`config.mk`:
```
export PLATFORM = ihp-sg13g2
export DESIGN_NAME = timer_dev
export DESIGN_NICKNAME = d
export VERILOG_FILES = /design/src/rtl/timer_dev.sv
export SDC_FILE = /design/constraint.sdc
export NUM_CORES = 1
export LEC_CHECK = 0
export ABC_AREA = 1
export BUFFER_PORTS_ARGS = -buffer_cell sg13g2_buf_2
export CORE_UTILIZATION = 36
export DETAILED_ROUTE_END_ITERATION = 8
export PLACE_DENSITY_LB_ADDON = 0.25
export SLEW_MARGIN = 20
export SYNTH_ARGS = -nofsm -noshare
export SYNTH_HDL_FRONTEND = slang
export SYNTH_SLANG_ARGS = --single-unit
```
`constraint.sdc`:
```
create_clock -name clk -period 1.35 [get_ports clk]
set_input_delay 0.0675 -clock clk [delete_from_list [all_inputs] [get_ports clk]]
set_output_delay 0.0675 -clock clk [all_outputs]
set_load 0.05 [all_outputs]
```
`src/rtl/timer_dev.sv`:
```
// +----------------------------------------------------------------------------+
// | Module      : timer_dev                                                    |
// | Description : Memory-mapped countdown timer with CTRL/PRESET/COUNT regs,   |
// |               one-shot and auto-reload modes, level IRQ.                   |
// | Option      : TIMER_COUNT_WRITE_EN enables software writes to COUNT.       |
// | Revision    : 1.0 - initial release                                        |
// +----------------------------------------------------------------------------+
`default_nettype none

module timer_dev #(
  parameter logic [31:0] RST_PRESET = 32'h0000_0000,
  parameter int          ADDR_LSB   = 2
) (
  input  logic        clk,
  input  logic        reset_n,
  input  logic [31:0] Addr,
  input  logic        WE,
  input  logic [31:0] Din,
  output logic [31:0] Dout,
  output logic        IRQ
);

  typedef enum logic [1:0] {
    S_IDLE = 2'd0,
    S_LOAD = 2'd1,
    S_CNT  = 2'd2,
    S_INT  = 2'd3
  } state_t;

  state_t      r_state, w_state_nxt;
  logic [3:0]  r_ctrl, w_ctrl_nxt;
  logic [31:0] r_preset, w_preset_nxt;
  logic [31:0] r_count, w_count_nxt;
  logic        r_irq, w_irq_nxt;
  logic [1:0]  w_sel;
  logic        w_unused_addr;

  assign w_sel         = Addr[ADDR_LSB+1:ADDR_LSB];
  assign w_unused_addr = ^Addr;

  always_ff @(posedge clk or negedge reset_n) begin
    if (!reset_n) begin
      r_state  <= S_IDLE;
      r_ctrl   <= 4'h0;
      r_preset <= RST_PRESET;
      r_count  <= 32'h0;
      r_irq    <= 1'b0;
    end else begin
      r_state  <= w_state_nxt;
      r_ctrl   <= w_ctrl_nxt;
      r_preset <= w_preset_nxt;
      r_count  <= w_count_nxt;
      r_irq    <= w_irq_nxt;
    end
  end

  always_comb begin
    w_state_nxt  = r_state;
    w_ctrl_nxt   = r_ctrl;
    w_preset_nxt = r_preset;
    w_count_nxt  = r_count;
    w_irq_nxt    = r_irq;

    case (r_state)
      S_IDLE: begin
        if (r_ctrl[0]) w_state_nxt = S_LOAD;
      end
      S_LOAD: begin
        w_count_nxt = r_preset;
        w_irq_nxt   = 1'b0;
        w_state_nxt = r_ctrl[0] ? S_CNT : S_IDLE;
      end
      S_CNT: begin
        if (!r_ctrl[0]) begin
          w_state_nxt = S_IDLE;
        end else if (r_count > 32'd1) begin
          w_count_nxt = r_count - 32'd1;
        end else begin
          w_count_nxt = 32'h0;
          w_irq_nxt   = 1'b1;
          w_state_nxt = S_INT;
        end
      end
      default: begin
        // Auto-reload restarts through IDLE (EN still set), giving a P+3 period
        w_state_nxt = S_IDLE;
        if (r_ctrl[2:1] == 2'b01) w_irq_nxt = 1'b0;
        else                      w_ctrl_nxt[0] = 1'b0;
      end
    endcase

    // Software writes take priority over the FSM updates above
    if (WE) begin
      case (w_sel)
        2'd0: begin
          w_ctrl_nxt = Din[3:0];
          w_irq_nxt  = 1'b0;
        end
        2'd1: begin
          w_preset_nxt = Din;
          w_irq_nxt    = 1'b0;
        end
`ifdef TIMER_COUNT_WRITE_EN
        2'd2: begin
          w_count_nxt = Din;
          if (r_state == S_CNT && r_ctrl[0]) begin
            w_state_nxt = S_CNT;
            w_irq_nxt   = r_irq;
          end
        end
`endif
        default: ;
      endcase
    end
  end

  always_comb begin
    case (w_sel)
      2'd0:    Dout = {28'h0, r_ctrl};
      2'd1:    Dout = r_preset;
      2'd2:    Dout = r_count;
      default: Dout = 32'h0;
    endcase
  end

  assign IRQ = r_irq & r_ctrl[3];

endmodule

`default_nettype wire
```
Word level (Yosys, flattened, before mapping) --
Cells that the tools add are included.
Word-level totals: flip-flop bits (word level) 71
Operators by class: add/sub/neg operators 1, $lt $le $gt $ge 1, equal/unequal tests 8, multiplexer cells 19, bitwise gates (word level) 1, reduce and logical (&&, ||, !) cells 9
Operator list (number):
- case mux 32 bit (3 select lines) | 1
- 2-to-1 mux 32 bit | 2
- case mux 32 bit (2 select lines) | 1
- greater-than comparator 32 x 1 -> 1 bit (second input constant) | 1
- subtractor 32 x 1 -> 32 bit (second input constant) | 1
- 2-to-1 mux 1 bit | 9
- 2-to-1 mux 2 bit | 4
- AND reduction 2 bit | 4
- equality test 2 x 1 -> 1 bit (second input constant) | 3
- case mux 2 bit (3 select lines) | 1
- equality test 2 bit (second input constant) | 2
- logical NOT 2 bit | 2
- inequality test 2 bit (second input constant) | 2
- inequality test 3 bit (second input constant) | 1
- case mux 1 bit (3 select lines) | 1
- OR reduction 3 bit | 1
- nonzero test 2 bit | 1
- OR reduction 2 bit | 1
- bitwise AND 1 bit | 1

Longest topological paths before layout --
Gate-level depths: netlist of run 1.
depth after elaboration 6, mapped depth 11, gate-level depth less buffers 10

Worst setup path after synthesis of run 1 --
Ideal clock, no wire load.
kind flip-flop to flip-flop, start point reg r_count[1], end point reg r_count[30], data arrival time 1.161 ns, path slack 0.067 ns, stages on the path, launching flop included 11, path buffers 1, period minus slack after synthesis 1.283 ns, path through dfrbpq_1 > nor2_2 > nand2_2 > nor2_2 > nand3_1 > buf_4 > nor3_2 > nand3_1 > nand2_1 > nand3_1 > a21oi_2
On the way: word-level cells in the longest chain between the ends 4, elaborated cells on any way between the ends 5, those cells by class 1 x add/sub; 1 x order compare; 3 x mux
RTL lines:
- start: declaration | line 33 | logic [31:0] r_count, w_count_nxt;
- start signal: assignment | line 52 | r_count <= w_count_nxt;
- subtractor 32 x 1 -> 32 bit or greater-than comparator 32 x 1 -> 1 bit (tied branches) | line 77, 76
- 2-to-1 mux 32 bit * | line 76 | end else if (r_count > 32'd1) begin
- 2-to-1 mux 32 bit * | line 74 | if (!r_ctrl[0]) begin
- case mux 32 bit (2 select lines) * | line 64 | case (r_state)
Every way passes the cells marked *; elsewhere a longest branch is shown, timed or not. The select of a mux whose other input is x is not followed. A chain may end at the register's enable or synchronous reset.

Worst setup path in the final report of run 1 --
start point reg r_count[19], end point reg r_count[27]
Same word-level chain as after synthesis.

==> impl_metrics.yaml, run 1 <==
worst_setup_path:
  critPathTopFamily: "buffers and inverters"
  critical_path_arrival_ns: 1.44
  path_cells: "inv_1 > nand4_1 > buf_1 > nor3_2 > buf_2 > a21oi_1 > o21ai_1 > a21oi_1"
  worst-path-buf-inv: 3
  crit_type: "reg -> reg"
  slowest_delay_ns: 0.20
  start_kind: "flop"
  cp_slowest_cell: "dfrbpq_1"
  cp_common_cell: "a21oi_1"
  cp.required_ns: 1.52
  critical_path.max_fanout: 6
  cp-end-kind: "flop"
clock_tree:
  clkSinkCount: 71
  clkTransAtPathRegs_ns: 0.03
  cts.path.max_buffers: 2
  cts_inserted_buffers: 17
  clkLatencyLatePin_ns: 0.30
  cts_tree: "done"
  clockRootBuffer: "buf_8"
  htreeDepth: 4
layout:
  num_antenna_cells: 0
  mostFrequentLayoutCells: "nand2_1, buf_2, buf_1, dfrbpq_1, inv_1"
  postLayoutCoreUtil: 0.5086
  final_common_cell: "nand2_1"
  drive_gt1_frac: 0.1961
  finalNonFillerCells: 668
  area_growth_pct: 36.79
  fillers: 1088
  nets: 728
yosys:
  ys_seq_elements: 71
  synth-simple-area-share: 0.1761
  yosys.area.top_type: "dfrbpq_1"
  synth_cell_types: 25
  yosysSeqAreaShare: 0.4922
  synth_area_leaders: "dfrbpq_1, nand2_1, o21ai_1"
  syn_area_per_cell_um2: 14.88
  synthesis.area_um2: 7067
  synthesis.nets: 542
  ys_warn_count: 1
  synth_cells: 475
  yosys.area.top_type_share: 0.4922
  synth_comb_area_leader: "compound AO/OA/AOI/OAI gates"
  muxShareOfSynthArea: 0.07190
  synth-xor-area-share: 0.01233
  synth-compound-area-share: 0.1788
global_route:
  grtUsageTotal: 0.07134
  grt_overflow: 0
  antenna_found_initial: 0
  grt_start_max_net_pins: 17
  grt_first_pass_wirelength_um: 24980
  grt_pass1_vias: 3930
place:
  place.gp.congestion: 0.4895
  place_inst: 600
  dp_hpwl_um: 12100
  port_buffers: 69
power_and_ir_drop:
  vdd_drop_max_mv: 18.08
  powerDensity_nw_per_um2: 927.3
  p_leak_nw: 657.1
timing:
  slew_violations: 0
  fin_crit_sh: 0.9391
  worst_clock_skew_ns: 0.008573
  worst_pin_slew_ns: 0.3217
  rsz0062_at_grt: "true"
  setup_violations: 0
  hold_viol: 0
  drv_fanout: 1
  slew_headroom: 0.8717
  layout_min_cycle_time_ns: 1.268
  max_freq_ghz: 0.7888
route:
  metal3_length_um: 7128
  wl_metal4_um: 387
  drt_iter0_markers: 203
  wl_um: 15770
  antenna_left: 0
  wl_metal2_um: 8256
  num_vias: 3793
  viasPerCell: 5.678
  wl_per_cell_um: 23.61
  firstDrtPassIters: 4
  route.detailed.drc: 0
floorplan:
  die_w_um: 175.1
  placementRows: 36
  start_util: 0.3718
  ios: 100
  core_um2: 19010
  num_tap_cells: 0
  dieArea_um2: 30660
  die_h_um: 175.1
min_path:
  hp-class: "in -> async"
run_status:
  status: "complete, but fails checks"
  violations: "fanout limit"
flow_run:
  max_cap_viol_count: 0
-- metal layers --
layer   track usage  share of wire  up-vias
Metal1            -              -     2030
Metal2       0.1771           0.52     1690
Metal3       0.1150           0.45       73
Metal4            0          0.025        0
Metal5            0              0        -
-- per-stage QoR --
| stage | hold WS (ns) | total power [mW] | setup slack, ns | TNS, ns | cell area (um^2) |
|---|---|---|---|---|---|
| after floorplan | 0.1508 | 5.484 | 0.06748 | 0 | 7067 |
| after global placement | 0.2342 | 6.232 | 0.01943 | 0 | 8183 |
| after detailed placement | 0.2330 | 6.297 | 0.01303 | 0 | 8183 |
| after CTS | 0.1743 | 8.933 | 0.008681 | 0 | 9544 |
| after global routing | 0.1902 | 9.417 | -0.04382 | -0.2811 | 9667 |
| final | 0.1805 | 8.964 | 0.08218 | 0 | 9667 |
-- state kept, by name (all words and copies together), names as in the netlist --
| name | cells |
|---|---|
| r_irq | 1 |
| r_state | 2 |
| r_preset | 32 |
| r_count | 32 |
| r_ctrl | 4 |
-- cell usage after synthesis, drive strengths merged --
cell type / count
nand2: 85
xnor2: 6
inv: 55
nand3: 14
dfrbpq: 71
mux2: 28
nor2b: 3
nand3b: 2
nand2b: 1
nor2: 40
and2: 1
nand4: 5
a21oi: 47
a22oi: 25
a21o: 2
o21ai: 59
nor3: 7
buf: 24
-- cell families after synthesis --
| family | Yosys count |
|---|---|
| and+or+nand+nor | 158 |
| AOI/OAI and AO/OA | 133 |
| buffers and inverters | 79 |
| DFF | 71 |
| muxes | 28 |
| xor gates and xnor gates | 6 |
-- path summary, 6_finish.rpt --
kind / start / to / slack, ns / cells past startpoint
setup / recovery: r_count[19] / r_count[27] / 0.08 / 8
hold / removal: reset_n / r_count[29] / 0.18 / 2
setup reg to reg: r_count[19] / r_count[27] / 0.08 / 8
hold reg to reg: r_ctrl[2] / r_ctrl[2] / 0.31 / 2
max in group asynchronous: reset_n / r_count[2] / 0.86 / 3
min in group clk: Addr[2] / r_ctrl[2] / 0.20 / 4
-- where the power goes --
group / switching (mW) / internal [mW] / total, mW
sequential: 0.310 / 3.76 / 4.07
clock: 0.746 / 1.79 / 2.54
combinational: 1.46 / 0.900 / 2.36
total: 2.51 / 6.45 / 8.96
-- area by class of cell --
type                       count  area [um^2]  share of cell area
sequential                    71         3489              0.3609
clock inverter                 9        48.99            0.005068
multi-input combinational    325         3152              0.3260
inverter                      55        310.3             0.03209
timing repair buffer         191         1918              0.1984
clock buffer                  17        749.3             0.07752
-- worst register-to-register path, stage delays in order (launching register included) --
cell,delay (ns)
dfrbpq_1,0.20
inv_1,0.08
nand4_1,0.14
buf_1,0.14
nor3_2,0.17
buf_2,0.15
a21oi_1,0.07
o21ai_1,0.11
a21oi_1,0.08
-- repair_timing --
action	4_1_cts	5_1_grt
endpoints found under the setup margin	6	26
hold buffers	34	0
gates resized for setup	1	24
endpoints found under the hold margin	37	0
setup buffers	0	8
pin swaps	0	11
Power figures use the tool's default switching activity.
==> run 2: changes to the inputs <==
Settings changed: CORE_MARGIN set to 17.
==> impl_metrics.yaml, run 2 (same netlist as run 1, synthesis figures left out) <==
power_and_ir_drop:
  swShare: 0.2776
  vdd_drop_max_mv: 17.67
  p_int_mw: 6.452
  powerDensity_nw_per_um2: 923.7
  pwr-share-seq: 0.457
  power_frac_comb: 0.260
  p_clk_frac: 0.283
  p_total_mw: 8.932
  switchingPower_mw: 2.479
  p_leak_nw: 652.7
route:
  metal3_length_um: 6847
  num_vias: 3781
  wl_metal2_um: 7944
  wl_per_cell_um: 22.81
  viasPerCell: 5.686
  wl_um: 15170
  route.detailed.drc: 0
  firstDrtPassIters: 5
  antenna_left: 0
  drt_iter0_markers: 168
  wl_metal4_um: 344
timing:
  max_freq_ghz: 0.7743
  fin_crit_sh: 0.9566
  rsz0062_at_grt: "true"
  slew_violations: 0
  worst_pin_slew_ns: 0.2561
  slew_headroom: 0.8979
  hold_viol: 0
  layout_min_cycle_time_ns: 1.291
  setup_ws_ns: 0.05858
  drv_fanout: 1
  setup_violations: 0
  setup_tns_ns: 0
  worst_clock_skew_ns: 0.004933
layout:
  mostFrequentLayoutCells: "buf_2, nand2_1, dfrbpq_1, inv_1, buf_1"
  nets: 725
  final_common_cell: "buf_2"
  drive_gt1_frac: 0.2030
  area_growth_pct: 36.82
  largest_registers: "r_count x32, r_preset x32, r_ctrl x4"
  num_antenna_cells: 0
  postLayoutCoreUtil: 0.5087
global_route:
  grt_start_max_net_pins: 17
  grt_first_pass_wirelength_um: 24390
  grtUsageTotal: 0.06911
  grt_pass1_vias: 3957
  antenna_found_initial: 0
  grt_overflow: 0
floorplan:
  placementRows: 36
  ios: 100
  dieArea_um2: 30310
  die_h_um: 174.1
  core_um2: 19010
  start_util: 0.3718
  die_w_um: 174.1
  num_tap_cells: 0
worst_setup_path:
  crit_type: "reg -> reg"
  reg2reg_depth: 11
  cp.required_ns: 1.51
  critical_path.max_fanout: 5
  cp-end-kind: "flop"
  start_kind: "flop"
  critical_path_arrival_ns: 1.45
flow_run:
  max_cap_viol_count: 0
place:
  dp_hpwl_um: 11600
  place_ws_ns: 0.02764
  place.gp.congestion: 0.4910
  port_buffers: 69
clock_tree:
  cts.path.max_buffers: 2
  clkTransAtPathRegs_ns: 0.03
  cts_tree: "done"
  cts_inserted_buffers: 17
  htreeDepth: 4
  clockRootBuffer: "buf_8"
  clkLatencyLatePin_ns: 0.29
  clkSinkCount: 71
min_path:
  hp-class: "in -> reg"
  whs_path_depth: 4
run_status:
  violations: "fanout limit"
  status: "complete, but fails checks"
==> run 2: power groups by stage <==
stage	logic, mW	clock network, mW	registers, mW
2_1_floorplan	1.51	0	3.98
3_3_place_gp	2.15	0	4.06
3_5_place_dp	2.18	0	4.08
4_1_cts	2.26	2.58	4.06
5_1_grt	2.58	2.67	4.14
6_report	2.32	2.53	4.08
==> run 2: metal layers <==
layer	share of wire	GRT usage	vias up
Metal2	0.52	0.1677	1706
Metal4	0.023	0	3
Metal5	0.0019	0	-
Metal3	0.45	0.1147	44
Metal1	-	-	2028
==> run 2: final timing paths <==
check,slack (ns),endpoint,start
min,0.18,r_ctrl[0],Addr[2]
min in group asynchronous,0.36,r_state[0],reset_n
min reg2reg,0.30,r_count[27],r_count[27]
max reg2reg,0.06,r_count[24],r_count[3]
max,0.06,r_count[24],r_count[3]
max in group asynchronous,0.54,r_preset[6],reset_n
==> run 2: layout make-up <==
class,instances,area (um^2)
clock inverter,9,48.99
sequential,71,3489
clock buffer,17,749.3
fill,1108,9339
inverter,55,304.8
multi-input combinational,325,3148
timing repair buffer,188,1929
==> run 2: critical path, cell delays in order (launching register included) <==
cell	delay (ns)
dfrbpq_2	0.19
nor2_2	0.09
nand2_2	0.07
nor2_2	0.07
nand3_1	0.08
buf_4	0.10
nor3_2	0.15
buf_1	0.13
inv_1	0.05
nand2_1	0.04
nand3_1	0.08
a22oi_1	0.09
==> run 2: per-stage QoR <==
step / area (um^2) / hold WS, ns / instances
after floorplan: 7067 / 0.1508 / 475
after global placement: 8150 / 0.2316 / 592
after detailed placement: 8150 / 0.2315 / 592
after CTS: 9520 / 0.1654 / 653
after global routing: 9669 / 0.1962 / 665
final: 9669 / 0.1846 / 665
==> run 2: timing repair <==
action / in CTS / in global routing
hold buffers: 35 / 0
setup buffers: 0 / 12
setup endpoints to repair: 0 / 33
gates resized for setup: 0 / 20
endpoints found under the hold margin: 38 / 0
==> run 3: changes to the inputs <==
--- a/config.mk
+++ b/config.mk
@@ -11,4 +11,5 @@
 export CORE_UTILIZATION = 36
 export DETAILED_ROUTE_END_ITERATION = 8
+export MAX_ROUTING_LAYER = Metal4
 export PLACE_DENSITY_LB_ADDON = 0.25
 export SLEW_MARGIN = 20
==> constraint.sdc (replaced) <==
create_clock -name clk -period 1.35 [get_ports clk]
set_input_delay 0.3375 -clock clk [delete_from_list [all_inputs] [get_ports clk]]
set_output_delay 0.3375 -clock clk [all_outputs]
set_load 0.05 [all_outputs]
==> impl_metrics.yaml, run 3 (same netlist as run 1, synthesis figures left out) <==
run_status:
  status: "complete, but fails checks"
  violations: "fanout limit, setup timing"
worst_setup_path:
  critical_path_arrival_ns: 1.02
  r2r_end: "r_count[19]"
  regToRegSetupSlack_ns: 0.08
  reg2reg_from: "r_count[2]"
  cp.required_ns: 1.01
  critical_path.max_fanout: 8
  start_kind: "input pin"
  crit_type: "in -> out"
  reg2reg_depth: 11
  cp-end-kind: "output pin"
timing:
  worst_clock_skew_ns: 0.007595
  max_freq_ghz: 0.7347
  worst_pin_slew_ns: 0.2233
  hold_viol: 0
  setup_ws_ns: -0.01106
  layout_min_cycle_time_ns: 1.361
  fin_crit_sh: 1.008
  setup_violations: 3
  rsz0062_at_grt: "true"
  drv_fanout: 1
  slew_violations: 0
  slew_headroom: 0.9110
  setup_tns_ns: -0.01799
clock_tree:
  cts.path.max_buffers: 2
  clkSinkCount: 71
  clockRootBuffer: "buf_8"
  hold_buffers: 0
  htreeDepth: 4
  cts_tree: "done"
  clkLatencyLatePin_ns: 0.30
  cts_inserted_buffers: 17
  clkTransAtPathRegs_ns: 0.03
floorplan:
  placementRows: 36
  core_um2: 19010
  ios: 100
  start_util: 0.3718
  die_w_um: 174.1
  dieArea_um2: 30310
  die_h_um: 174.1
  num_tap_cells: 0
layout:
  num_antenna_cells: 0
  drive_gt1_frac: 0.2469
  design_area_um2: 9867
  largest_registers: "r_count x32, r_preset x32, r_ctrl x4"
  mostFrequentLayoutCells: "nand2_1, buf_1, dfrbpq_1, inv_1, o21ai_1"
  nets: 708
  area_growth_pct: 39.61
power_and_ir_drop:
  p_total_mw: 9.084
  powerDensity_nw_per_um2: 920.7
  p_leak_nw: 642.9
  vdd_drop_max_mv: 15.37
route:
  viasPerCell: 5.867
  wl_per_cell_um: 24.39
  firstDrtPassIters: 4
  wl_metal2_um: 8414
  drt_iter0_markers: 240
  antenna_left: 0
  num_vias: 3802
  route.detailed.drc: 0
  metal3_length_um: 7117
  wl_um: 15800
  wl_metal4_um: 272
flow_run:
  max_cap_viol_count: 0
min_path:
  whs_endpoint: "r_irq"
  hp-start: "WE"
  whs_path_depth: 2
  hp-class: "in -> reg"
global_route:
  grtUsageTotal: 0.1004
  grt_pass1_vias: 3959
  grt_start_max_net_pins: 17
  grt_first_pass_wirelength_um: 25320
  antenna_found_initial: 0
  grt_overflow: 0
place:
  port_buffers: 69
  place.gp.congestion: 0.6020
  place_ws_ns: -0.1016
  dp_hpwl_um: 12030
  placed_area_um2: 8395
-- run 3: what timing repair did --
item                                    4_1_cts  5_1_grt
endpoints found under the setup margin       34       61
resized for setup                            42       41
pin swaps                                     3       11
hold endpoints to repair                      0        0
setup buffers                                 3       11
-- run 3: where the power goes --
part / switching [mW] / internal (mW)
clock: 0.763 / 1.79
sequential: 0.318 / 3.75
combinational: 1.46 / 0.996
-- run 3: area by class of cell --
class	instances	area, um^2
Fill cell	1112	9141
Sequential cell	71	3484
Inverter	55	326.6
Clock inverter	9	48.99
Timing Repair Buffer	171	2056
Clock buffer	17	749.3
Multi-Input combinational cell	325	3202
-- run 3: stage by stage --
| stage | util | instances | hold slack [ns] |
|---|---|---|---|
| 2_1_floorplan | - | 475 | 0.2783 |
| 3_5_place_dp | 0.4417 | 608 | 0.2964 |
| 4_1_cts | 0.5032 | 637 | 0.2060 |
| 6_report | 0.5191 | 648 | 0.2205 |
| 3_3_place_gp | 0.4417 | 608 | 0.2947 |
| 5_1_grt | 0.5191 | 648 | 0.2059 |
-- run 3: critical path, cell delays in order --
cell and delay [ns]:
buf_16 0.05, inv_8 0.02, nor2_2 0.10, inv_4 0.07, buf_16 0.09, buf_8 0.08
o21ai_1 0.11, buf_4 0.16
-- run 3: layer usage --
layer	track usage	part of all wire
Metal2	0.1787	0.53
Metal3	0.1166	0.45
Metal4	0.0008930	0.017
Metal5	-	0
-- run 3: worst max-delay path by stage --
stage | startpoint | to | slack [ns] | depth (start not counted)
floorplan | Addr[3] | Dout[11] | -0.02 | 5
finish | Addr[3] | Dout[18] | -0.01 | 8
global placement | Addr[2] | Dout[13] | -0.07 | 7
global route | Addr[3] | Dout[17] | -0.06 | 8
CTS | Addr[3] | Dout[20] | -0.02 | 8
detailed placement | Addr[2] | Dout[8] | -0.10 | 7
